[src/rtl/jesd_tx_pkg.sv]
// Shared constants and types for the JESD204B-style TX link-layer sequencer.
package jesd_tx_pkg;
  localparam int F_OCT      = 4;
  localparam int K_FRM      = 32;
  localparam int ILAS_MF    = 4;
  localparam int REINIT_CYC = 20;
  localparam int LANES      = 8;
  localparam int LMFC_LEN   = F_OCT * K_FRM;
  localparam int CNT_W      = $clog2(LMFC_LEN);
  localparam int OCT_W      = $clog2(F_OCT);
  localparam int MF_W       = $clog2(ILAS_MF);
  localparam int LOW_W      = $clog2(REINIT_CYC + 1);

  localparam logic [7:0] K28_5 = 8'hBC;  // /K/ comma
  localparam logic [7:0] K28_0 = 8'h1C;  // /R/ multiframe start
  localparam logic [7:0] K28_3 = 8'h7C;  // /A/ multiframe end
  localparam logic [7:0] K28_4 = 8'h9C;  // /Q/ config start
  localparam logic [7:0] K28_7 = 8'hFC;  // /F/ frame end

  typedef enum logic [1:0] {
    ST_IDLE = 2'd0,
    ST_CGS  = 2'd1,
    ST_ILAS = 2'd2,
    ST_DATA = 2'd3
  } link_state_e;
endpackage

[src/rtl/jesd_align_char.sv]
// One lane's frame-final alignment-character substitution; remembers the
// original (unsubstituted) frame-final octet of the previous frame.
module jesd_align_char
  import jesd_tx_pkg::*;
(
  input  logic       clk,
  input  logic       rst_n,
  input  logic       clr_i,
  input  logic       eof_i,
  input  logic       eomf_i,
  input  logic [7:0] oct_i,
  output logic [7:0] oct_o,
  output logic       k_o
);
  logic [7:0] prev_q;
  logic       vld_q;
  logic       hit;

  assign hit   = eof_i && vld_q && (oct_i == prev_q);
  assign oct_o = hit ? (eomf_i ? K28_3 : K28_7) : oct_i;
  assign k_o   = hit;

  always_ff @(posedge clk or negedge rst_n) begin
    if (!rst_n) begin
      prev_q <= '0;
      vld_q  <= 1'b0;
    end else if (clr_i) begin
      vld_q  <= 1'b0;
    end else if (eof_i) begin
      prev_q <= oct_i;
      vld_q  <= 1'b1;
    end
  end
endmodule

[src/rtl/jesd_tx_link_ctrl.sv]
// TX link-layer sequencer: CGS -> ILAS -> DATA bring-up, LMFC keeping,
// alignment-character insertion and SYNC~ supervision for 8 lanes.
module jesd_tx_link_ctrl
  import jesd_tx_pkg::*;
(
  input  logic         clk,
  input  logic         rst_n,
  input  logic         link_en,
  input  logic         sync_n,
  input  logic [111:0] cfg_bytes,
  input  logic [63:0]  lane_in,
  output logic         framer_en,
  output logic [1:0]   framer_phase,
  output logic [63:0]  lane_out,
  output logic [7:0]   charisk,
  output logic [1:0]   link_state,
  output logic [7:0]   sync_err_cnt
);
  logic                       sync_m_q, sync_s_q;
  logic [CNT_W-1:0]           cnt_q, cnt_d;
  link_state_e                state_q, state_d;
  logic                       seen_q, seen_d;
  logic [MF_W-1:0]            mf_q, mf_d;
  logic [LOW_W-1:0]           low_q, low_d;
  logic [7:0]                 err_q, err_d;
  logic [63:0]                lane_out_q, lane_out_d;
  logic [7:0]                 charisk_q, charisk_d;

  logic                       lmfc_last, eof, ilas_last, in_link, reinit;
  logic [OCT_W-1:0]           nxt_oct;
  logic [7:0]                 cfg_arr [16];
  logic [3:0]                 cfg_idx;
  logic [LANES-1:0][7:0]      ilas_oct, data_oct;
  logic [LANES-1:0]           ilas_k, data_k;

  assign lmfc_last = (cnt_q == CNT_W'(LMFC_LEN - 1));
  assign cnt_d     = lmfc_last ? '0 : cnt_q + 1'b1;
  assign eof       = (cnt_q[OCT_W-1:0] == OCT_W'(F_OCT - 1));
  assign ilas_last = (state_q == ST_ILAS) && (mf_q == MF_W'(ILAS_MF - 1)) && lmfc_last;
  assign in_link   = (state_q == ST_ILAS) || (state_q == ST_DATA);
  assign reinit    = in_link && !sync_s_q && (low_q == LOW_W'(REINIT_CYC - 1));

  // Framer handshake: framer_en high in cycle t means lane_in carries valid
  // octets in cycle t+1, at octet-in-frame index framer_phase.
  assign nxt_oct      = cnt_q[OCT_W-1:0] + 1'b1;
  assign framer_en    = (state_q == ST_DATA) || ilas_last;
  assign framer_phase = framer_en ? nxt_oct : '0;

  assign lane_out     = lane_out_q;
  assign charisk      = charisk_q;
  assign link_state   = state_q;
  assign sync_err_cnt = err_q;

  always_comb begin
    state_d = state_q;
    seen_d  = 1'b0;
    mf_d    = '0;
    case (state_q)
      ST_IDLE: state_d = ST_CGS;
      ST_CGS: begin
        seen_d = seen_q | sync_s_q;
        if ((seen_q || sync_s_q) && lmfc_last) state_d = ST_ILAS;
      end
      ST_ILAS: begin
        mf_d = lmfc_last ? mf_q + 1'b1 : mf_q;
        if (ilas_last) state_d = ST_DATA;
      end
      default: ;
    endcase
    if (reinit)   state_d = ST_CGS;
    if (!link_en) state_d = ST_IDLE;
  end

  // A low run that ends before the re-init threshold counts as a sync error.
  always_comb begin
    low_d = (in_link && !sync_s_q) ? low_q + 1'b1 : '0;
    err_d = err_q;
    if (in_link && sync_s_q && (low_q != '0) && (low_q < LOW_W'(REINIT_CYC)) && (err_q != 8'hFF))
      err_d = err_q + 1'b1;
  end

  always_comb begin
    for (int b = 0; b < 14; b++) cfg_arr[b] = cfg_bytes[8*b +: 8];
    cfg_arr[14] = 8'h00;
    cfg_arr[15] = 8'h00;
    cfg_idx = 4'(cnt_q - CNT_W'(2));
    for (int i = 0; i < LANES; i++) begin
      ilas_oct[i] = 8'(cnt_q);
      ilas_k[i]   = 1'b0;
      if (cnt_q == '0) begin
        ilas_oct[i] = K28_0;
        ilas_k[i]   = 1'b1;
      end else if (lmfc_last) begin
        ilas_oct[i] = K28_3;
        ilas_k[i]   = 1'b1;
      end else if (mf_q == MF_W'(1) && cnt_q == CNT_W'(1)) begin
        ilas_oct[i] = K28_4;
        ilas_k[i]   = 1'b1;
      end else if (mf_q == MF_W'(1) && cnt_q <= CNT_W'(15)) begin
        ilas_oct[i] = cfg_arr[cfg_idx];
        if (cnt_q == CNT_W'(3)) ilas_oct[i][4:0] = 5'(i);
      end
    end
  end

  for (genvar g = 0; g < LANES; g++) begin : g_lane
    jesd_align_char u_align (
      .clk    (clk),
      .rst_n  (rst_n),
      .clr_i  (state_q != ST_DATA),
      .eof_i  (eof),
      .eomf_i (lmfc_last),
      .oct_i  (lane_in[8*g +: 8]),
      .oct_o  (data_oct[g]),
      .k_o    (data_k[g])
    );
  end

  always_comb begin
    lane_out_d = '0;
    charisk_d  = '0;
    if (link_en) begin
      case (state_q)
        ST_CGS: begin
          lane_out_d = {LANES{K28_5}};
          charisk_d  = '1;
        end
        ST_ILAS: begin
          lane_out_d = ilas_oct;
          charisk_d  = ilas_k;
        end
        ST_DATA: begin
          lane_out_d = data_oct;
          charisk_d  = data_k;
        end
        default: ;
      endcase
    end
  end

  always_ff @(posedge clk or negedge rst_n) begin
    if (!rst_n) begin
      sync_m_q   <= 1'b1;
      sync_s_q   <= 1'b1;
      cnt_q      <= '0;
      state_q    <= ST_IDLE;
      seen_q     <= 1'b0;
      mf_q       <= '0;
      low_q      <= '0;
      err_q      <= '0;
      lane_out_q <= '0;
      charisk_q  <= '0;
    end else begin
      sync_m_q   <= sync_n;
      sync_s_q   <= sync_m_q;
      cnt_q      <= cnt_d;
      state_q    <= state_d;
      seen_q     <= seen_d;
      mf_q       <= mf_d;
      low_q      <= low_d;
      err_q      <= err_d;
      lane_out_q <= lane_out_d;
      charisk_q  <= charisk_d;
    end
  end
endmodule

[config.mk]
export PLATFORM = ihp-sg13g2
export DESIGN_NAME = jesd_tx_link_ctrl
export DESIGN_NICKNAME = d
export VERILOG_FILES = /design/src/rtl/jesd_tx_pkg.sv /design/src/rtl/jesd_align_char.sv /design/src/rtl/jesd_tx_link_ctrl.sv
export SDC_FILE = /design/constraint.sdc
export NUM_CORES = 1
export LEC_CHECK = 0
export ABC_CLOCK_PERIOD_IN_PS = 1500
export BUFFER_PORTS_ARGS = -buffer_cell sg13g2_buf_4
export CORE_AREA = 20 20 192 195
export DETAILED_ROUTE_END_ITERATION = 8
export DIE_AREA = 0 0 212 215
export PLACE_DENSITY = 0.84
export SYNTH_ARGS = -nofsm -noshare
export SYNTH_HDL_FRONTEND = slang
export SYNTH_SLANG_ARGS = --single-unit
[constraint.sdc]
create_clock -name clk -period 1.5 [get_ports clk]
set_input_delay 0.3 -clock clk [delete_from_list [all_inputs] [get_ports clk]]
set_output_delay 0.3 -clock clk [all_outputs]
set_load 0.1 [all_outputs]
# Word-level counts from Yosys, hierarchy flattened
# Cells that the tools add are included.
# W data, S select, Z words.
# op_classes
reduce_logical	30
n_addsub	6
magnitude_cmp	3
n_eq_ne	24
mux	72
bitwise_logic	3
# ops
cell	count
$mux W8	44
$pmux W64 S3	1
$eq A8 B8 Y1	8
$mux W64	1
$mux W5	9
$bmux W8 S4	1
$pmux W8 S3	1
$logic_and A1 B1 Y1	20
$mux W2	7
$add A8 B1 Y8 const B	1
$eq A2 B2 Y1 const B	4
$ne A4 B4 Y1 const B	2
$ne A8 B8 Y1 const B	1
$add A7 B1 Y7 const B	1
$eq A7 B1 Y1 const B	1
$eq A7 B2 Y1 const B	1
$eq A7 B7 Y1 const B	1
$le A7 B4 Y1 const B	1
$logic_not A7 Y1	1
$mux W7	1
$mux W1	6
$pmux W2 S3	1
$add A5 B1 Y5 const B	1
$eq A5 B5 Y1 const B	1
other kinds (18)	22
# word_totals
output_inout_bits	85
register_bits	164
inputBits	180
elab_cells	157

# Depth between registers and ports, before layout
# depth
ltp_word	12
depth_mapped	10
mapped_depth_nobuf	6

# Modules after synthesis
# Synthesis repeated with hierarchy kept, for this count alone.
# unflattened
cells_unflattened	987
area_unflattened_um2	17573.9
# by_module_without_submodules
module	cells_each	instances	area_per_inst_um2
jesd_tx_link_ctrl	635	1	10519.6
jesd_align_char	44	8	881.8

# Worst setup path after synthesis
# No wires, ideal clock.
# synth_path
kind	flip-flop to output port
startpoint	reg cnt_q[0]
endpoint	out framer_phase[1]
stages_incl_launch_ff	9
t_required_ns	1.200
arrival_ns	1.652
setup_slack_ns	-0.452
path_cell_list	dfrbpq_1 > buf_16 > and4_1 > buf_4 > and4_2 > buf_8 > and3_1 > o21ai_1 > nor2b_1
# synth_via
elab_chain_len	4
elab_cells_between_ends	5
# synth_lines
item	line_no	source
from (decl)	jesd_tx_link_ctrl.sv:20	logic [CNT_W-1:0] cnt_q, cnt_d;
from (signal assigned)	jesd_tx_link_ctrl.sv:156	cnt_q <= cnt_d;
$eq A7 B7 Y1	jesd_tx_link_ctrl.sv:36	assign lmfc_last = (cnt_q == CNT_W'(LMFC_LEN - 1));
$logic_and A1 B1 Y1	jesd_tx_link_ctrl.sv:39	assign ilas_last = (state_q == ST_ILAS) && (mf_q == MF_W'(ILAS_MF - 1)) && lmfc_last;
$logic_or A1 B1 Y1	jesd_tx_link_ctrl.sv:46	assign framer_en = (state_q == ST_DATA) || ilas_last;
$mux W2 (*)	jesd_tx_link_ctrl.sv:47	assign framer_phase = framer_en ? nxt_oct : '0;
to (decl)	jesd_tx_link_ctrl.sv:13	output logic [1:0] framer_phase,
# Mark *: on every way between the ends. The rest lies on a longest branch, timed or not.

# Worst setup path in the final report
# layout_path
startpoint	reg cnt_q[2]
endpoint	out framer_en
# layout_via
elab_chain_len	3
# layout_lines
item	line_no	source
$eq A7 B7 Y1	jesd_tx_link_ctrl.sv:36	
$logic_and A1 B1 Y1	jesd_tx_link_ctrl.sv:39	
$logic_or A1 B1 Y1	jesd_tx_link_ctrl.sv:46	
to (decl)	jesd_tx_link_ctrl.sv:12	output logic framer_en,
# No other way between the ends.

==> qor.yml <==
drt:
  routed_wl_um: 41100
  wl_metal4_um: 1600
  vias: 7260
  drt-wirelength-per-cell_um: 35.0
  drc: 0
  routed_via_density: 6.19
  drtIter0Drc: 467
  metal2Wirelength_um: 20800
  ant_nets: 0
  first_pass_iters: 5
  wl_metal3_um: 18700
synth:
  yosysWarnings: 1
  ys_types: 39
  synth-compound-area-share: 0.0752
  yosysSeqAreaShare: 0.514
  synth_top_area_cell: "dfrbpq_1"
  synth_common_cells: "164 x dfrbpq_1, 94 x mux2_1, 60 x xnor2_1, 59 x nor2_1, 56 x o21ai_1"
  synth_seq_cells: 164
  synth_comb_area_leader: "multiplexers"
  synth_top_cell_area_share: 0.514
  synth_simple_gate_area_share: 0.133
  yosysMostFrequentCell: "dfrbpq_1"
  syn_area_um2: 15600
  synthMuxAreaShare: 0.148
  ys.flop_type: "dfrbpq_1"
  postSynthAreaPerCell_um2: 20.5
  synthesis.nets: 943
  syn-instance-count: 763
  synthXorXnorAreaFrac: 0.0771
  ys_top_cells_by_area: "dfrbpq_1 51%, mux2_1 11%, xnor2_1 5.6%"
floorplan:
  die_w_um: 212
  start_util: 0.535
  io_pins: 265
  die_h_um: 215
  core-area_um2: 29200
  rows: 45
  nWellTaps: 0
  dieArea_um2: 45600
power:
  p_leak_nw: 689
  vdd_ir_drop_max_v: 0.0114
  p_seq_frac: 0.520
  p_switching_mw: 2.06
  intPower_mw: 9.68
  p_sw_frac: 0.176
  power_frac_comb: 0.086
  power.clock.fraction: 0.394
  power.density_nw_per_um2: 539
clock_tree:
  cts_root_buffer: "buf_8"
  htreeDepth: 5
  clock_sinks: 164
  clk_latency_ps: 380
  clk_pin_slew_ps: 30
  numCtsBuffers: 49
  cts_max_path_buffers: 3
  cts_tree: "built"
setup_path:
  required_ps: 1200
  arrival_ps: 1400
  crit_type: "flip-flop to primary output"
  crit_fanout: 3
  reg2reg_depth: 15
  cp-start-kind: "flip-flop"
  end_kind: "primary output"
timing:
  holdWs_ps: 49.7
  fmax_mhz: 589
  period_needed_ps: 1700
  worst_slack_ps: -197
  skew_ps: 13.2
  maxSlewHeadroom: 0.901
  period_share: 1.13
  drv_fanout: 1
  drv_slew: 0
  hold_viol: 0
  setup_viol: 4
  setup_tns_ps: -632
  grt_setup_unrepaired: "yes"
  worstMarginPinSlew_ps: 247
global_routing:
  grt.total_usage: 0.120
  first_global_vias: 7632
  grt_pass1_wl_um: 59800
  antenna_found_initial: 0
  overflow: 0
  grt_max_degree: 17
status:
  outcome: "complete, but fails checks"
  violations: "max-fanout violations, negative setup slack"
layout:
  nets: 1350
  synthToLayoutAreaGrowth_pct: 39.2
  num_antenna_cells: 0
  instances_no_fill: 1172
  final_layout_size_suffix_gt1_frac: 0.336
place:
  io_buffers: 264
  dp_hpwl_um: 32600
  place_inst: 1095
  place_congestion: 0.692
run:
  maxCapViolCount: 0
hold_path:
  holdCritPathClass: "input port to flip-flop"
  worstHoldPathCells: 2
## worst max-delay path, stage by stage, from the launching register on
cell and delay [ps]:
dfrbpq_2 190, and4_1 170, and4_2 170, and3_1 140, o21ai_1 70, buf_4 100
buf_4 80, inv_4 30, buf_16 80
## what timing repair did
| action | in CTS | in global routing |
|---|---|---|
| setup endpoints to repair | 3 | 101 |
| gates resized for setup | 10 | 32 |
| endpoints found under the hold margin | 0 | 0 |
| pin swaps | 4 | 14 |
| setup buffers | 18 | 10 |
| hold buffers | 0 | 0 |
## worst paths after layout
kind	startpoint	to	slack, ps
setup / recovery	cnt_q[2]$_DFF_PN0_	framer_en	-200
hold / removal	sync_n	sync_m_q$_DFF_PN1_	50
setup reg to reg	cnt_q[2]$_DFF_PN0_	link_state[0]$_DFFE_PN0P_	-50
hold reg to reg	sync_m_q$_DFF_PN1_	sync_s_q$_DFF_PN1_	190
max in group asynchronous	rst_n	g_lane[6].u_align.prev_q[0]$_DFFE_PN0P_	800
min in group asynchronous	rst_n	link_state[0]$_DFFE_PN0P_	270
## cell type report
| class | instances | area, µm² |
|---|---|---|
| clock buffers | 49 | 1500 |
| clock inverters | 4 | 21.8 |
| fillers | 1145 | 7460 |
| inverters | 12 | 72.6 |
| multi-input cells | 536 | 6820 |
| flip-flops and latches | 164 | 8040 |
| repair buffers | 407 | 5310 |
## cell usage in the layout (no fill, tap or decap), types with 3 or more instances in the layout
cell	count
dfrbpq_1	162
nor2b_1	7
mux4_1	16
xnor2_1	60
and3_1	6
buf_4	269
a21oi_2	4
nand4_1	16
nand2b_1	15
xor2_1	23
nor2_2	3
mux2_1	94
a21oi_1	28
buf_8	53
a21o_1	15
inv_1	14
nor2b_2	4
nor4_2	9
nor3_2	3
a22oi_1	10
nand3_1	27
and2_1	7
nand2_1	52
buf_16	17
and4_1	4
a221oi_1	5
nor2_1	57
or2_1	4
buf_1	94
o21ai_1	56
buf_2	23
## metal layers
metal   GRT usage  part of all wire  vias up
Metal1          -                 -     3647
Metal2      0.296              0.51     3385
Metal3      0.192              0.45      228
Metal4    0.00554             0.039        0
Metal5          0                 0        -
## logic make-up after synthesis
kind of cell,after synthesis
flops,164
mux,110
xor+xnor,83
buf+inv,63
simple gates,225
compound gates,118
## power by group through the flow
stage / Combinational [mW] / Sequential [mW] / Clock, mW
3_3_place_gp: 0.986 / 6.14 / 0
5_1_grt: 1.07 / 6.11 / 4.85
2_1_floorplan: 0.228 / 6.37 / 0
4_1_cts: 1.01 / 6.10 / 4.63
6_report: 1.01 / 6.10 / 4.62
3_5_place_dp: 1.00 / 6.14 / 0
## per-stage QoR
| stage | total power, mW | setup WS (ps) | utilization | area, µm² |
|---|---|---|---|---|
| final | 11.7 | -197 | 0.745 | 21800 |
| after global routing | 12.0 | -277 | 0.745 | 21800 |
| after CTS | 11.7 | -182 | 0.736 | 21500 |
| after detailed placement | 7.15 | 33.2 | 0.677 | 19800 |
| after global placement | 7.12 | 79.9 | 0.677 | 19800 |
| after floorplan | 6.60 | -148 | - | 15700 |
## registers in the layout (all words and copies together) (netlist names)
signal / cells
charisk: 8
sync_s_q: 1
low_q: 5
g_lane.u_align.vld_q: 1
lane_out: 64
g_lane.u_align.prev_q: 64
sync_err_cnt: 8
sync_m_q: 1
seen_q: 1
cnt_q: 7
mf_q: 2
link_state: 2
Note: power is estimated with default switching activity, not from simulation.
